### src/rtl/im_fetch_port.sv
// Instruction-memory fetch port with one-entry tagged word buffer.
// IM_ALIGN_CHECK_EN enables misaligned-PC detection on AddrError_OUT.
module im_fetch_port #(
    parameter logic [31:0] NOP_WORD = 32'h00000000,
    parameter int unsigned MAX_WAIT = 16
) (
    input  logic        CLOCK,
    input  logic        RESET,
    input  logic [31:0] Address_IN,
    input  logic        Flush_IN,
    input  logic        MemGnt_IN,
    input  logic [31:0] MemRdata_IN,
    input  logic        MemRvalid_IN,
    output logic        MemReq_OUT,
    output logic [31:0] MemAddr_OUT,
    output logic [31:0] Instruction_OUT,
    output logic        InstructionValid_OUT,
    output logic        Stall_OUT,
    output logic        BusError_OUT,
    output logic        AddrError_OUT
);

    typedef enum logic [1:0] {
        S_IDLE,
        S_REQ,
        S_WAIT,
        S_ERR
    } state_t;

    localparam logic [7:0] MaxWait = 8'(MAX_WAIT);

    state_t      state_q, state_d;
    logic        tag_valid_q, tag_valid_d;
    logic [31:0] tag_q, tag_d;
    logic [31:0] data_q, data_d;
    logic [31:0] addr_q, addr_d;
    logic [7:0]  cnt_q, cnt_d;
    logic        discard_q, discard_d;
    logic        berr_q, berr_d;

    logic        hit;
    logic        misaligned;
    logic        idle;
    logic        addr_err;
    logic        ivalid;

    assign hit  = tag_valid_q && (tag_q == Address_IN) && !Flush_IN;
    assign idle = (state_q == S_IDLE);

`ifdef IM_ALIGN_CHECK_EN
    assign misaligned = (Address_IN[1:0] != 2'b00);
`else
    assign misaligned = 1'b0;
`endif

    assign addr_err = idle && misaligned;
    assign ivalid   = idle && hit && !misaligned;

    assign MemReq_OUT           = (state_q == S_REQ);
    assign MemAddr_OUT          = addr_q;
    assign InstructionValid_OUT = ivalid;
    assign Stall_OUT            = !ivalid && !addr_err;
    assign BusError_OUT         = berr_q;
    assign AddrError_OUT        = addr_err;
    assign Instruction_OUT      =
        (hit && (state_q != S_ERR) && !addr_err) ? data_q : NOP_WORD;

    // Next-state: request issue, grant wait, data fill, timeout lockup.
    always_comb begin
        state_d     = state_q;
        tag_valid_d = tag_valid_q;
        tag_d       = tag_q;
        data_d      = data_q;
        addr_d      = addr_q;
        cnt_d       = cnt_q;
        discard_d   = discard_q;
        berr_d      = berr_q;
        unique case (state_q)
            S_IDLE: begin
                if (!hit && !misaligned) begin
                    addr_d  = Address_IN;
                    state_d = S_REQ;
                end
            end
            S_REQ: begin
                if (Flush_IN) discard_d = 1'b1;
                if (MemGnt_IN) begin
                    cnt_d   = 8'd0;
                    state_d = S_WAIT;
                end
            end
            S_WAIT: begin
                if (MemRvalid_IN) begin
                    if (!discard_q && !Flush_IN) begin
                        tag_d       = addr_q;
                        data_d      = MemRdata_IN;
                        tag_valid_d = 1'b1;
                    end
                    discard_d = 1'b0;
                    state_d   = S_IDLE;
                end else begin
                    cnt_d = cnt_q + 8'd1;
                    if (Flush_IN) discard_d = 1'b1;
                    if (cnt_q + 8'd1 == MaxWait) begin
                        berr_d  = 1'b1;
                        state_d = S_ERR;
                    end
                end
            end
            S_ERR: begin
                berr_d = 1'b1;
            end
            default: state_d = S_IDLE;
        endcase
        if (Flush_IN) tag_valid_d = 1'b0;
    end

    // State and buffer registers.
    always_ff @(posedge CLOCK or negedge RESET) begin
        if (!RESET) begin
            state_q     <= S_IDLE;
            tag_valid_q <= 1'b0;
            tag_q       <= 32'd0;
            data_q      <= 32'd0;
            addr_q      <= 32'd0;
            cnt_q       <= 8'd0;
            discard_q   <= 1'b0;
            berr_q      <= 1'b0;
        end else begin
            state_q     <= state_d;
            tag_valid_q <= tag_valid_d;
            tag_q       <= tag_d;
            data_q      <= data_d;
            addr_q      <= addr_d;
            cnt_q       <= cnt_d;
            discard_q   <= discard_d;
            berr_q      <= berr_d;
        end
    end

endmodule

### config.mk
export PLATFORM = ihp-sg13g2
export DESIGN_NAME = im_fetch_port
export DESIGN_NICKNAME = d
export VERILOG_FILES = /design/src/rtl/im_fetch_port.sv
export SDC_FILE = /design/constraint.sdc
export NUM_CORES = 1
export LEC_CHECK = 0
export ABC_CLOCK_PERIOD_IN_PS = 1700
export CORE_MARGIN = 20
export CORE_UTILIZATION = 45
export DETAILED_ROUTE_END_ITERATION = 8
export DONT_BUFFER_PORTS = 1
export PLACE_DENSITY = 0.71
export SLEW_MARGIN = 20
export SYNTH_ARGS = -nofsm -noshare
export SYNTH_HDL_FRONTEND = slang
export SYNTH_SLANG_ARGS = --single-unit
### constraint.sdc
create_clock -name CLOCK -period 1.7 [get_ports CLOCK]
set_clock_uncertainty 0.05 [all_clocks]
set_input_delay 0.17 -clock CLOCK [delete_from_list [all_inputs] [get_ports CLOCK]]
set_output_delay 0.17 -clock CLOCK [all_outputs]
set_load 0.1 [all_outputs]
Yosys cells after proc, flatten, opt, wreduce, memory -nomap -nowiden --
Cells that the tools add are included.
Storage, ports and cells: bits in registers 109, input bits 69, output and inout bits 69, logic and storage cells 61
Operators by class: add/subtract/negate cells 1, equality and inequality tests 11, multiplexer cells 19, bitwise logic cells 1, reductions and logical operators 21
Operators with widths (count):
- $eq A32 B32 Y1 | 1
- $mux W32 | 1
- $mux W8 | 2
- $pmux W8 S2 | 1
- $reduce_and A3 Y1 | 4
- $ne A2 B2 Y1 const B | 5
- $reduce_bool A2 Y1 | 5
- $add A8 B1 Y8 const B | 1
- $eq A8 B5 Y1 const B | 1
- $mux W1 | 8
- $mux W2 | 4
- $pmux W2 S3 | 1
- $logic_and A1 B1 Y1 | 5
- $eq A2 B2 Y1 const B | 2
- $pmux W1 S2 | 2
- $reduce_and A4 Y1 | 1
- $logic_not A1 Y1 | 3
- $ne A3 B3 Y1 const B | 1
- $reduce_bool A3 Y1 | 1
- $eq A2 B1 Y1 const B | 1
- $logic_not A2 Y1 | 1
- $reduce_and A2 Y1 | 1
- $not A1 Y1 | 1

Depth between registers and ports, before layout --
Gate-level depths: netlist of run 1.
word-level depth 6, gate-level depth with buffers 7

Least setup slack after synthesis of run 1 --
Ideal clock, no wire load.
path type register to output, start point register tag_q[28], end point output Stall_OUT, arrival time 2082 ps, path slack -602 ps, cell stages (with the launch flop) 7, path buffers 0, path through dfrbpq_1 > xor2_1 > nor4_1 > nand4_1 > or4_1 > nor2b_1 > inv_1
On the way: longest elaborated chain between the ends 5
RTL lines:
- start: declaration | RTL line 34 | logic [31:0] tag_q, tag_d;
- start signal: assignment | RTL line 132 | tag_q <= tag_d;
- $eq A32 B32 Y1 | RTL line 47 | assign hit = tag_valid_q && (tag_q == Address_IN) && !Flush_IN;
- $logic_and A1 B1 Y1 (2 in a row) | RTL line 47
- $logic_and A1 B1 Y1 | RTL line 57 | assign ivalid = idle && hit && !misaligned;
- named net InstructionValid_OUT | RTL line 17 | output logic InstructionValid_OUT,
- $logic_not A1 Y1 | RTL line 62 | assign Stall_OUT = !ivalid && !addr_err;
- end: declaration | RTL line 18 | output logic Stall_OUT,
The timed path passes the listed nets, and every way through them passes these cells.

Final worst setup path of run 1 --
start point register tag_q[21], end point output Instruction_OUT[3]
On the way: longest elaborated chain between the ends 5
RTL lines:
- $eq A32 B32 Y1 | RTL line 47
- $logic_and A1 B1 Y1 (2 in a row) | RTL line 47
- $logic_and A1 B1 Y1 | RTL line 66 | (hit && (state_q != S_ERR) && !addr_err) ? data_q : NOP_WORD;
- $mux W32 | RTL line 66
- end: declaration | RTL line 16 | output logic [31:0] Instruction_OUT,
Every way passes these cells.

==> metrics.md, run 1 <==
| Metric | Value |
|---|---|
| Netlist cell types | 27 |
| Post-route worst setup slack | -278 ps |
| CTS tree | built |
| Endpoints failing setup | 39 |
| Gr usage total | 7.51% |
| CP bufs+invs | 3 |
| Fin crit share | 116% |
| Post-synthesis cell area | 8710 sq um |
| Die footprint | 32100 sq um |
| Grt ovf | 0 |
| Total Power | 10600 uW |
| Final Cell Area | 12000 sq um |
| Largest net degree at the start of global routing | 67 |
| Initial Util | 46.2% |
| Max-fanout violation count | 1 |
| FILL cells | 804 |
| Antenna fix cells | 0 |
| Syn nets | 423 |
| Antenna violations before repair | 0 |
| Delay-heaviest family, CP | simple AND/OR/NAND/NOR gates |
| CP Max Fanout | 7 |
| CP max-delay cell | or4_1 |
| Main flop type after synthesis | dfrbpq_1 |
| Clock buffer count from CTS | 17 |
| Failing checks | hold timing, fanout limit, setup timing |
| Num ports | 138 |
| Setup crit end kind | output port |
| Clock Path Buffers | 2 |
| H-tree Lvls | 4 |
| Startpoint Class | flop |
| Worst hold slack | -55.0 ps |
| Status | finished with violations |
| Number of well taps | 0 |
| Worst skew pair latency | 300 ps |
| Most frequent cell on the critical path | buf_8 |
| First-pass GRT wire length | 26200 um |
| Inst Count DP | 408 |
| Antenna viol nets, final | 0 |
| Die height | 179 um |
| Data required, critical path | 1480 ps |
| Final WL | 18000 um |
| CTS sink count | 109 |
| Root Driver | buf_8 |
| Core Region | 18900 sq um |
| Cells along the critical path | xor2_1 > nor4_2 > nand4_1 > or4_1 > a21oi_2 > buf_8 > buf_8 > and2_2 > buf_16 |
| Sequential element share of the synthesized area | 61.3% |
| Pre-CTS setup slack | -146 ps |
| Final Hold Vio Count | 63 |
| # DRC | 0 |
| R2r worst-path depth | 10 |
| LEAKAGE | 0.567 uW |
| Max cap viols | 0 |
| RePlAce Congestion | 0.544 |
| Fmax | 0.506 GHz |
| Initial DRC count | 126 |
| Arrival time at the worst endpoint | 1760 ps |
| Syn avg cell area | 24.6 sq um |
| Share of layout cells above drive strength 1 | 17.3% |
| Hold Crit Class | input port to asynchronous set/reset pin |
| Site Rows | 36 |
| Vias post-DR | 3165 |
| Finished Layout Cells | 515 |
| Pre-Repair DR Iteration Count | 4 |
| Crit-path max cell delay | 270 ps |
| Synthesized flop and latch total | 109 |
| RSZ-0062 raised after global routing | yes |
| Synth Warn # | 1 |
| Dpl cell area | 9730 sq um |
| Fin crit period | 1980 ps |
| Vias in the first global route | 3421 |
| Critical path depth | 9 |
| Slew margin rel. | 80.4% |
| Kind of critical path | flop to output port |
| Clock transition at path regs | 30 ps |
| Gate Count Post-Synth | 354 |
| Pwr dens | 879 nW/um^2 |
| Final nets | 583 |
| Slew Limit Fails | 0 |
| Vias per cell | 6.15 |
| Worst VDD drop | 0.00832 V |
| Dpl hpwl | 12200 um |
| Setup TNS Final | -8500 ps |
| Die width | 179 um |
| Layout Area Growth over Synthesis | 37.9% |
| Slew at the pin closest to its max-slew limit | 492 ps |
| DR WL/cell | 35.0 um |
| Number of port buffers | 0 |
path summary, 6_finish.rpt:
path / slack [ps] / end / from
worst max register to register: 0 / MemAddr_OUT[0] / tag_q[21]
worst min register to register: 240 / tag_valid_q / tag_valid_q
worst max-delay path: -280 / Instruction_OUT[3] / tag_q[21]
max in group asynchronous: 660 / state_q[1] / RESET
min in group CLOCK: 10 / state_q[1] / MemRvalid_IN
worst min-delay path: -50 / tag_q[16] / RESET
worst reg2reg max path: cells and delay by family, from the launching register on:
kind          cells  stage delay, ps
flops             1             190
simple gates      4             720
buf+inv           4             360
xor+xnor          1             110
mux               1             150
sequential cells by signal, indices dropped and copies added (netlist names):
register / cells
cnt_q: 8
data_q: 32
state_q: 2
tag_q: 32
MemAddr_OUT: 32
BusError_OUT: 1
tag_valid_q: 1
discard_q: 1
through the flow:
stage | utilization [%] | hold slack [ps]
floorplan | - | 216
global placement | 51.6 | 235
detailed placement | 51.6 | 240
CTS | 62.9 | 4.48
global route | 63.7 | 10.7
finish | 63.7 | -55.0
power by group:
part	internal, uW	switching [uW]	total (uW)
Sequential	5140	1800	6930
Combinational	969	535	1500
Clock	1410	712	2130
Total	7520	3040	10600
repair_timing:
item	CTS	global route
pin swaps	17	3
setup endpoints to repair	66	67
endpoints found under the hold margin	84	1
hold buffers	69	1
setup buffers	8	4
cloned	0	0
resized for setup	23	12
routing by layer:
metal | track usage (%) | routed length, um | part of all wire (%) | vias to the layer above
Metal1 | - | - | - | 1628
Metal2 | 17.7 | 9190 | 51 | 1518
Metal3 | 12.8 | 8740 | 48 | 19
Metal4 | 0 | 95 | 0.53 | 0
Metal5 | 0 | 0 | 0 | -
logic make-up after synthesis:
logic type / after synthesis / share of synthesized area [%]
buffers and inverters: 21 / 2.81
flip-flops: 109 / 61.3
XOR/XNOR: 39 / 6.50
AND/OR/NAND/NOR: 77 / 8.10
other: 1 / 0.0833
AO/OA/AOI/OAI: 11 / 1.25
multiplexers: 96 / 20.0
cell type report:
class	instances	area, sq um	share of cell area, %
sequential	109	5340	44.5
clock inverter	3	16.3	0.136
clock buffer	17	749	6.23
multi-input combinational	223	3180	26.5
tie	1	7.26	0.0604
timing repair buffer	157	2690	22.3
inverter	5	32.7	0.272
synthesized netlist by cell type (2+ instances only):
library cell / count / area, sq um
nand3_1: 2 / 18.1
mux2_1: 96 / 1740
inv_1: 5 / 27.2
xor2_1: 37 / 537
nand2b_1: 4 / 36.3
nand2_1: 7 / 50.8
nand4_1: 4 / 43.5
a21oi_1: 2 / 18.1
and2_1: 32 / 290
a22oi_1: 2 / 21.7
o21ai_1: 6 / 54.4
buf_2: 2 / 18.1
xnor2_1: 2 / 29.0
nor4_1: 8 / 87.1
buf_1: 8 / 58.1
buf_8: 6 / 142
nor3_1: 2 / 18.1
dfrbpq_1: 109 / 5340
nor2_1: 12 / 87.1
placed cells by master, fill, tap and decap left out, types with 2 or more instances in the layout:
| master | n |
|---|---|
| xor2_1 | 37 |
| a22oi_1 | 2 |
| and2_2 | 8 |
| buf_8 | 47 |
| and2_1 | 24 |
| xnor2_1 | 2 |
| buf_1 | 33 |
| nand4_1 | 4 |
| nand2b_1 | 4 |
| buf_16 | 20 |
| o21ai_1 | 6 |
| nor2_1 | 12 |
| nand2_1 | 7 |
| dlygate4sd3_1 | 70 |
| inv_1 | 7 |
| dfrbpq_1 | 107 |
| nor3_1 | 2 |
| nor4_2 | 4 |
| nor4_1 | 4 |
| nand3_1 | 2 |
| dfrbpq_2 | 2 |
| buf_2 | 4 |
| a21oi_1 | 2 |
| mux2_1 | 96 |
Note: power is estimated with default switching activity, not from simulation.
==> run 2, diff against run 1 <==
--- a/config.mk
+++ b/config.mk
@@ -5,12 +5,13 @@
 export SDC_FILE = /design/constraint.sdc
 export NUM_CORES = 1
 export LEC_CHECK = 0
+export ABC_AREA = 1
 export ABC_CLOCK_PERIOD_IN_PS = 1700
 export CORE_MARGIN = 20
 export CORE_UTILIZATION = 45
 export DETAILED_ROUTE_END_ITERATION = 8
 export DONT_BUFFER_PORTS = 1
-export PLACE_DENSITY = 0.71
+export PLACE_DENSITY = 0.7
 export SLEW_MARGIN = 20
 export SYNTH_ARGS = -nofsm -noshare
 export SYNTH_HDL_FRONTEND = slang
==> run 2 against run 1 <==
- the flow finishes with violations (fanout limit, setup timing)
- routed wire length rose by 32%
- combinational power rose by 120%
- synthesized cell count rose by 78%
- critical path depth rose by 1
- worst hold slack improved by 97 ps
- worst setup slack improved by 210 ps
- sequential share of layout area fell by 4.7 points
- area after synthesis rose by 13%
- final cell count rose by 59%
- global-route usage rose by 1.2 points
==> metrics.md, run 2 <==
| Metric | Value |
|---|---|
| Inst Count DP | 705 (was 408) |
| Final nets | 888 (was 583) |
| Slew Limit Fails | 0 (unchanged) |
| Initial DRC count | 320 (was 126) |
| Largest area contributor in the netlist | dfrbpq_1 (unchanged) |
| Layout Area Growth over Synthesis | 36.1% (was 37.9%) |
| Final WL | 23700 um (was 18000 um) |
| Largest net degree at the start of global routing | 110 (was 67) |
| Fin crit share | 104% (was 116%) |
| Commonest cells in the netlist | dfrbpq_1, nand2_1, inv_1, nor2_1, a21oi_1 (was dfrbpq_1, mux2_1, xor2_1, and2_1, nor2_1) |
| Share of layout cells above drive strength 1 | 17.1% (was 17.3%) |
| Site Rows | 38 (was 36) |
| Antenna viol nets, final | 0 (unchanged) |
| Reg2reg start | tag_q[15] (was tag_q[21]) |
| Cells along the critical path | xor2_1 > nand2b_1 > nor3_2 > nand2_2 > nor2_2 > nand3_1 > buf_8 > buf_16 > nor3_2 > buf_8 (was xor2_1 > nor4_2 > nand4_1 > or4_1 > a21oi_2 > buf_8 > buf_8 > and2_2 > buf_16) |
| Hold Crit Class | input port to asynchronous set/reset pin (unchanged) |
| R2r worst-path depth | 16 (was 10) |
| Finished Layout Cells | 820 (was 515) |
| CTS tree | built (unchanged) |
| # DRC | 0 (unchanged) |
| Main flop type after synthesis | dfrbpq_1 (unchanged) |
| Top layer in use | Metal4 (unchanged) |
| CP max-delay cell | dfrbpq_1 (was or4_1) |
| H-tree Lvls | 4 (unchanged) |
| Metal3 routed wirelength | 9820 um (was 8740 um) |
| DR WL/cell | 29.0 um (was 35.0 um) |
| Gate Count Post-Synth | 630 (was 354) |
| Commonest non-fill, non-tap cell in the layout | dfrbpq_1 (unchanged) |
| Arrival time at the worst endpoint | 1550 ps (was 1760 ps) |
| Pwr dens | 827 nW/um^2 (was 879 nW/um^2) |
| Max-fanout violation count | 6 (was 1) |
| Final Hold Vio Count | 0 (was 63) |
| Number of well taps | 0 (unchanged) |
| Fmax | 0.566 GHz (was 0.506 GHz) |
| Setup crit end kind | output port (unchanged) |
| Root Driver | buf_8 (unchanged) |
| RePlAce Congestion | 0.564 (was 0.544) |
| Crit-path max cell delay | 180 ps (was 270 ps) |
| Sequential element share of the synthesized area | 54.0% (was 61.3%) |
| Max cap viols | 0 (unchanged) |
| Routed Metal4 length | 872 um (was 95 um) |
| Failing checks | fanout limit, setup timing (was hold timing, fanout limit, setup timing) |
| R2R Path End | MemAddr_OUT[1] (was MemAddr_OUT[0]) |
| Synth Warn # | 1 (unchanged) |
| Data required, critical path | 1480 ps (about the same) |
| Vias in the first global route | 4909 (was 3421) |
| Status | finished with violations (unchanged) |
| Slew at the pin closest to its max-slew limit | 485 ps (was 492 ps) |
| Pre-CTS setup slack | 130 ps (was -146 ps) |
| Kind of critical path | flop to output port (unchanged) |
| Number of port buffers | 0 (unchanged) |
| Setup TNS Final | -1210 ps (was -8500 ps) |
| Antenna violations before repair | 0 (unchanged) |
| Die footprint | 35400 sq um (was 32100 sq um) |
| Post-route worst setup slack | -66.1 ps (was -278 ps) |
| LEAKAGE | 0.619 uW (was 0.567 uW) |
| Metal2 WL | 13000 um (was 9190 um) |
| Cell with the most instances after synthesis | dfrbpq_1 (unchanged) |
| Dpl hpwl | 16800 um (was 12200 um) |
| Clock transition at path regs | 30 ps (about the same) |
| Clock Path Buffers | 2 (unchanged) |
| Post-synthesis cell area | 9880 sq um (was 8710 sq um) |
| Fin crit period | 1770 ps (was 1980 ps) |
| Gr usage total | 8.74% (was 7.51%) |
| Synth top area share | 54.0% (was 61.3%) |
| First-pass GRT wire length | 35200 um (was 26200 um) |
| CTS sink count | 109 (unchanged) |
| Startpoint Class | flop (unchanged) |
| Pre-Repair DR Iteration Count | 4 (unchanged) |
| Clock buffer count from CTS | 17 (unchanged) |
| Worst VDD drop | 0.0225 V (was 0.00832 V) |
| Antenna fix cells | 0 (unchanged) |
| Endpoints failing setup | 34 (was 39) |
| Vias post-DR | 4837 (was 3165) |
| Syn avg cell area | 15.7 sq um (was 24.6 sq um) |
| Util after Layout | 63.3% (was 63.7%) |
| Syn nets | 699 (was 423) |
| Vias per cell | 5.90 (was 6.15) |
| CP Max Fanout | 8 (was 7) |
| Netlist cell types | 29 (was 27) |
| Most frequent cells in the layout | dfrbpq_1, inv_1, nand2_1 (was dfrbpq_1, mux2_1, dlygate4sd3_1) |
| Worst reg-to-reg setup slack | 90 ps (was 0 ps) |
| Synthesized flop and latch total | 109 (unchanged) |
| Initial Util | 46.5% (was 46.2%) |
| RSZ-0062 raised after global routing | yes (unchanged) |
| Slew margin rel. | 80.7% (was 80.4%) |
| Die height | 188 um (was 179 um) |
| Core Region | 21200 sq um (was 18900 sq um) |
| Top post-synthesis cells by area | dfrbpq_1, nand2_1, nor2_1 (was dfrbpq_1, mux2_1, xor2_1) |
| Worst hold slack | 41.6 ps (was -55.0 ps) |
| Grt ovf | 0 (unchanged) |
| Num ports | 138 (unchanged) |
| Worst skew pair latency | 300 ps (about the same) |
| Die width | 188 um (was 179 um) |
==> run 2: changes by cell type after synthesis, moves of 25 or more <==
| cell | delta |
|---|---|
| nand2_1 | +89 |
| and2_1 | -31 |
| xor2_1 | -32 |
| inv_1 | +86 |
| a21oi_1 | +50 |
| o21ai_1 | +35 |
| nor3_1 | +25 |
| nor2_1 | +70 |
| mux2_1 | -78 |
==> run 2: timing repair <==
action / in CTS / in global routing
setup buffers: 18 / 3
hold endpoints to repair: 69 / 10
endpoints found under the setup margin: 34 / 63
resized for setup: 47 / 19
pin swaps: 10 / 4
hold buffers: 68 / 6
==> run 2: where the power goes <==
| part | internal (uW) | switching (uW) | total [uW] |
|---|---|---|---|
| Clock | 1410 | 721 | 2140 |
| Sequential | 4930 | 695 | 5630 |
| Combinational | 1040 | 2310 | 3350 |
| Total | 7390 | 3730 | 11100 |
==> run 2: area by class of cell <==
class | instances | area (sq um)
timing repair buffer | 198 | 2920
clock inverter | 3 | 16.3
fill | 984 | 7790
clock buffer | 17 | 749
inverter | 96 | 541
sequential | 109 | 5340
multi-input combinational | 396 | 3870
tie | 1 | 7.26
==> run 2: how the worst max path moves through the flow <==
stage / startpoint / to / slack, ps / cells after the start
2_1_floorplan: tag_q[31] / Instruction_OUT[10] / -300 / 9
3_5_place_dp: tag_q[3] / Instruction_OUT[24] / 130 / 10
6_report: tag_q[3] / Instruction_OUT[8] / -70 / 10
3_3_place_gp: Address_IN[23] / Instruction_OUT[25] / 180 / 12
4_1_cts: tag_q[20] / Instruction_OUT[12] / -30 / 9
5_1_grt: tag_q[3] / Instruction_OUT[8] / -180 / 10
==> run 2: cell families (layout without fill, tap and decap cells) <==
family / Yosys count / in the layout / share of synthesized area, %
xor+xnor: 13 / 13 / 1.91
simple gates: 266 / 266 / 22.3
flops: 109 / 109 / 54.0
buf+inv: 124 / 314 / 9.22
other cells: 1 / 1 / 0.0734
compound gates: 99 / 99 / 9.20
mux: 18 / 18 / 3.30
==> run 2: metrics by stage <==
stage | power, uW | cell area, sq um
floorplan | 7990 | 9890
global placement | 8470 | 10900
detailed placement | 8590 | 10900
CTS | 11000 | 13200
global route | 11600 | 13400
finish | 11100 | 13400
==> run 2: metal layers <==
layer	vias to the layer above	track usage [%]
Metal5	-	0
Metal4	0	0
Metal3	135	12.7
Metal2	2246	23.5
Metal1	2456	-
==> run 2: critical path, delay by kind of cell (launching register included) <==
family / cells / cell delay [ps]
xor gates and xnor gates: 1 / 120
buffers and inverters: 3 / 340
DFF: 1 / 180
and+or+nand+nor: 6 / 590
==> run 3, diff against run 2 <==
--- a/config.mk
+++ b/config.mk
@@ -6,7 +6,7 @@
 export NUM_CORES = 1
 export LEC_CHECK = 0
 export ABC_AREA = 1
-export ABC_CLOCK_PERIOD_IN_PS = 1700
+export ABC_CLOCK_PERIOD_IN_PS = 1910
 export CORE_MARGIN = 20
 export CORE_UTILIZATION = 45
 export DETAILED_ROUTE_END_ITERATION = 8
==> constraint.sdc (replaced) <==
create_clock -name CLOCK -period 1.91 [get_ports CLOCK]
set_clock_uncertainty 0.05 [all_clocks]
set_input_delay 0.191 -clock CLOCK [delete_from_list [all_inputs] [get_ports CLOCK]]
set_output_delay 0.191 -clock CLOCK [all_outputs]
set_load 0.1 [all_outputs]
==> run 3 against run 2 <==
- clock power fell by 11%
- sequential share of layout area rose by 2.2 points
- register-to-register slack improved by 190 ps
- highest routed layer unchanged
- critical endpoint is now Instruction_OUT[18]
- non-clock buffer count is 49 lower
- combinational power decreased by 45%
- cell area down 5.1%
- die area stayed put
- worst hold slack worse by 87 ps
- via count fell by 1.6%
- the flow finishes with violations (hold timing, fanout limit)
==> metrics.md, run 3 (synthesized netlist as in run 2, its figures left out) <==
| Metric | Value |
|---|---|
| Status | finished with violations (unchanged) |
| Failing checks | hold timing, fanout limit (was fanout limit, setup timing) |
| Worst skew pair latency | 300 ps (about the same) |
| Final Hold Vio Count | 50 (was 0) |
| Crit-path max cell delay | 190 ps (was 180 ps) |
| Largest net degree at the start of global routing | 110 (unchanged) |
| Total Power | 9610 uW (was 11100 uW) |
| Vias post-DR | 4758 (was 4837) |
| Max-fanout violation count | 1 (was 6) |
| Gr usage total | 8.32% (was 8.74%) |
| Clock buffer count from CTS | 17 (unchanged) |
| Die footprint | 35400 sq um (unchanged) |
| Reg2reg start | tag_q[31] (was tag_q[15]) |
| Slew margin rel. | 80.3% (was 80.7%) |
| R2R Path End | MemAddr_OUT[5] (was MemAddr_OUT[1]) |
| Hold Crit Class | input port to asynchronous set/reset pin (unchanged) |
| Antenna violations before repair | 0 (unchanged) |
| CP max-delay cell | dfrbpq_2 (was dfrbpq_1) |
| Number of port buffers | 0 (unchanged) |
| Finished Layout Cells | 771 (was 820) |
| Seq pwr share | 61.0% (was 50.6%) |
| Max cap viols | 0 (unchanged) |
| Grt ovf | 0 (unchanged) |
| Setup crit end kind | output port (unchanged) |
| Startpoint Class | flop (unchanged) |
| Layout Area Growth over Synthesis | 29.2% (was 36.1%) |
| Number of well taps | 0 (unchanged) |
| Data required, critical path | 1670 ps (was 1480 ps) |
| H-tree Lvls | 4 (unchanged) |
| Fin crit period | 1870 ps |
| Slew Limit Fails | 0 (unchanged) |
| Clock Path Buffers | 2 (unchanged) |
| Antenna viol nets, final | 0 (unchanged) |
| Most frequent cells in the layout | dfrbpq_1, nand2_1, inv_1 (was dfrbpq_1, inv_1, nand2_1) |
| Clock Power Share | 19.8% (was 19.2%) |
| RSZ-0062 raised after global routing | yes (unchanged) |
| RePlAce Congestion | 0.562 (was 0.564) |
| Site Rows | 38 (unchanged) |
| LEAKAGE | 0.653 uW (was 0.619 uW) |
| Final nets | 839 (was 888) |
| Initial Util | 46.5% (unchanged) |
| Initial DRC count | 348 (was 320) |
| Endpoints failing setup | 0 (was 34) |
| Setup crit start | tag_q[16] (was tag_q[3]) |
| Net Switching | 3220 uW (was 3730 uW) |
| Vias per cell | 6.17 (was 5.90) |
| Worst reg-to-reg setup slack | 280 ps (was 90 ps) |
| Cells along the critical path | inv_1 > nand2_1 > nand4_1 > nor2_1 > nand3_1 > nor2_1 > nand3_1 > buf_8 > buf_4 > nor3_2 > buf_8 (was xor2_1 > nand2b_1 > nor3_2 > nand2_2 > nor2_2 > nand3_1 > buf_8 > buf_16 > nor3_2 > buf_8) |
| Root Driver | buf_8 (unchanged) |
| Pwr dens | 753 nW/um^2 (was 827 nW/um^2) |
| Antenna fix cells | 0 (unchanged) |
| Arrival time at the worst endpoint | 1630 ps (was 1550 ps) |
| Num ports | 138 (unchanged) |
| DR WL/cell | 29.4 um (was 29.0 um) |
| Comb pwr share | 19.2% (was 30.2%) |
| Fmax | 0.536 GHz |
| Pre-CTS setup slack | 214 ps (was 130 ps) |
| Clock transition at path regs | 30 ps (about the same) |
| Sw frac | 33.5% (was 33.6%) |
| Slew at the pin closest to its max-slew limit | 493 ps (was 485 ps) |
| First-pass GRT wire length | 33400 um (was 35200 um) |
| CTS sink count | 109 (unchanged) |
| CP Max Fanout | 8 (unchanged) |
| FILL cells | 1016 (was 984) |
| Setup TNS Final | 0 ps (was -1210 ps) |
| Dpl hpwl | 16200 um (was 16800 um) |
| Die width | 188 um (unchanged) |
| Pre-Repair DR Iteration Count | 4 (unchanged) |
| Inst Count DP | 678 (was 705) |
| Vias in the first global route | 4676 (was 4909) |
| CTS tree | built (unchanged) |
| Die height | 188 um (unchanged) |
| Core Region | 21200 sq um (unchanged) |
| P_int | 6390 uW (was 7390 uW) |
| Commonest non-fill, non-tap cell in the layout | dfrbpq_1 (unchanged) |
| Fin crit share | 97.7% |
| Post-route worst setup slack | 43.7 ps (was -66.1 ps) |
| Final WL | 22700 um (was 23700 um) |
| Worst VDD drop | 0.00853 V (was 0.0225 V) |
| # DRC | 0 (unchanged) |
| Crit path to | Instruction_OUT[18] (was Instruction_OUT[8]) |
| R2r worst-path depth | 12 (was 16) |
| Kind of critical path | flop to output port (unchanged) |
| Worst hold slack | -45.0 ps (was 41.6 ps) |
| Share of layout cells above drive strength 1 | 14.9% (was 17.1%) |
==> run 3: cell count changes in the layout (fill, tap and decap cells not counted), sizes merged <==
cell	delta
dlygate4sd3	-7
buf	-42
==> run 3: layout make-up <==
| type | count | area (sq um) | area share [%] |
|---|---|---|---|
| Tie cell | 1 | 7.26 | 0.0569 |
| Clock inverter | 3 | 16.3 | 0.128 |
| Multi-Input combinational cell | 396 | 3800 | 29.7 |
| Clock buffer | 17 | 749 | 5.87 |
| Timing Repair Buffer | 149 | 2310 | 18.1 |
| Sequential cell | 109 | 5350 | 41.9 |
| Inverter | 96 | 537 | 4.21 |
==> run 3: how the worst min path moves through the flow <==
| stage | from | endpoint | depth (start not counted) | slack [ps] |
|---|---|---|---|---|
| final | RESET | MemAddr_OUT[24] | 0 | -40 |
| after detailed placement | data_q[24] | data_q[24] | 2 | 240 |
| after floorplan | data_q[0] | data_q[0] | 2 | 220 |
| after global routing | RESET | MemAddr_OUT[23] | 0 | 3 |
| after global placement | data_q[26] | data_q[26] | 2 | 230 |
| after CTS | RESET | MemAddr_OUT[25] | 0 | 5 |
==> run 3: through the flow <==
step | hold slack [ps] | cell area [sq um] | utilization (%)
6_report | -45.0 | 12800 | 60.1
3_3_place_gp | 229 | 10500 | 49.3
5_1_grt | 3.05 | 12800 | 60.1
3_5_place_dp | 236 | 10500 | 49.3
4_1_cts | 4.68 | 12400 | 58.5
2_1_floorplan | 219 | 9890 | -
==> run 3: worst max-delay path: cells and delay by family, from the launching register on <==
family        cells  cell delay (ps)
buf+inv           4              430
simple gates      7              710
flops             1              190
==> run 3: metal layers <==
metal	track usage [%]	routed length, um
Metal2	22.0	12700
Metal3	12.4	9160
Metal4	0	817
Metal5	0	0
==> run 3: power groups by stage <==
stage                     Sequential, uW  Combinational [uW]  Clock (uW)
after floorplan                     5720                1390           0
after global placement              5870                1550           0
after detailed placement            5900                1620           0
after CTS                           5880                1750        1920
after global routing                5960                2050        1990
final                               5870                1840        1900
==> run 3: repair_timing <==
action                                  4_1_cts  5_1_grt
setup buffers                                 1        7
hold endpoints to repair                     65        1
pin swaps                                     1       12
resized for setup                            19       39
endpoints found under the setup margin       18       33
hold buffers                                 64        1
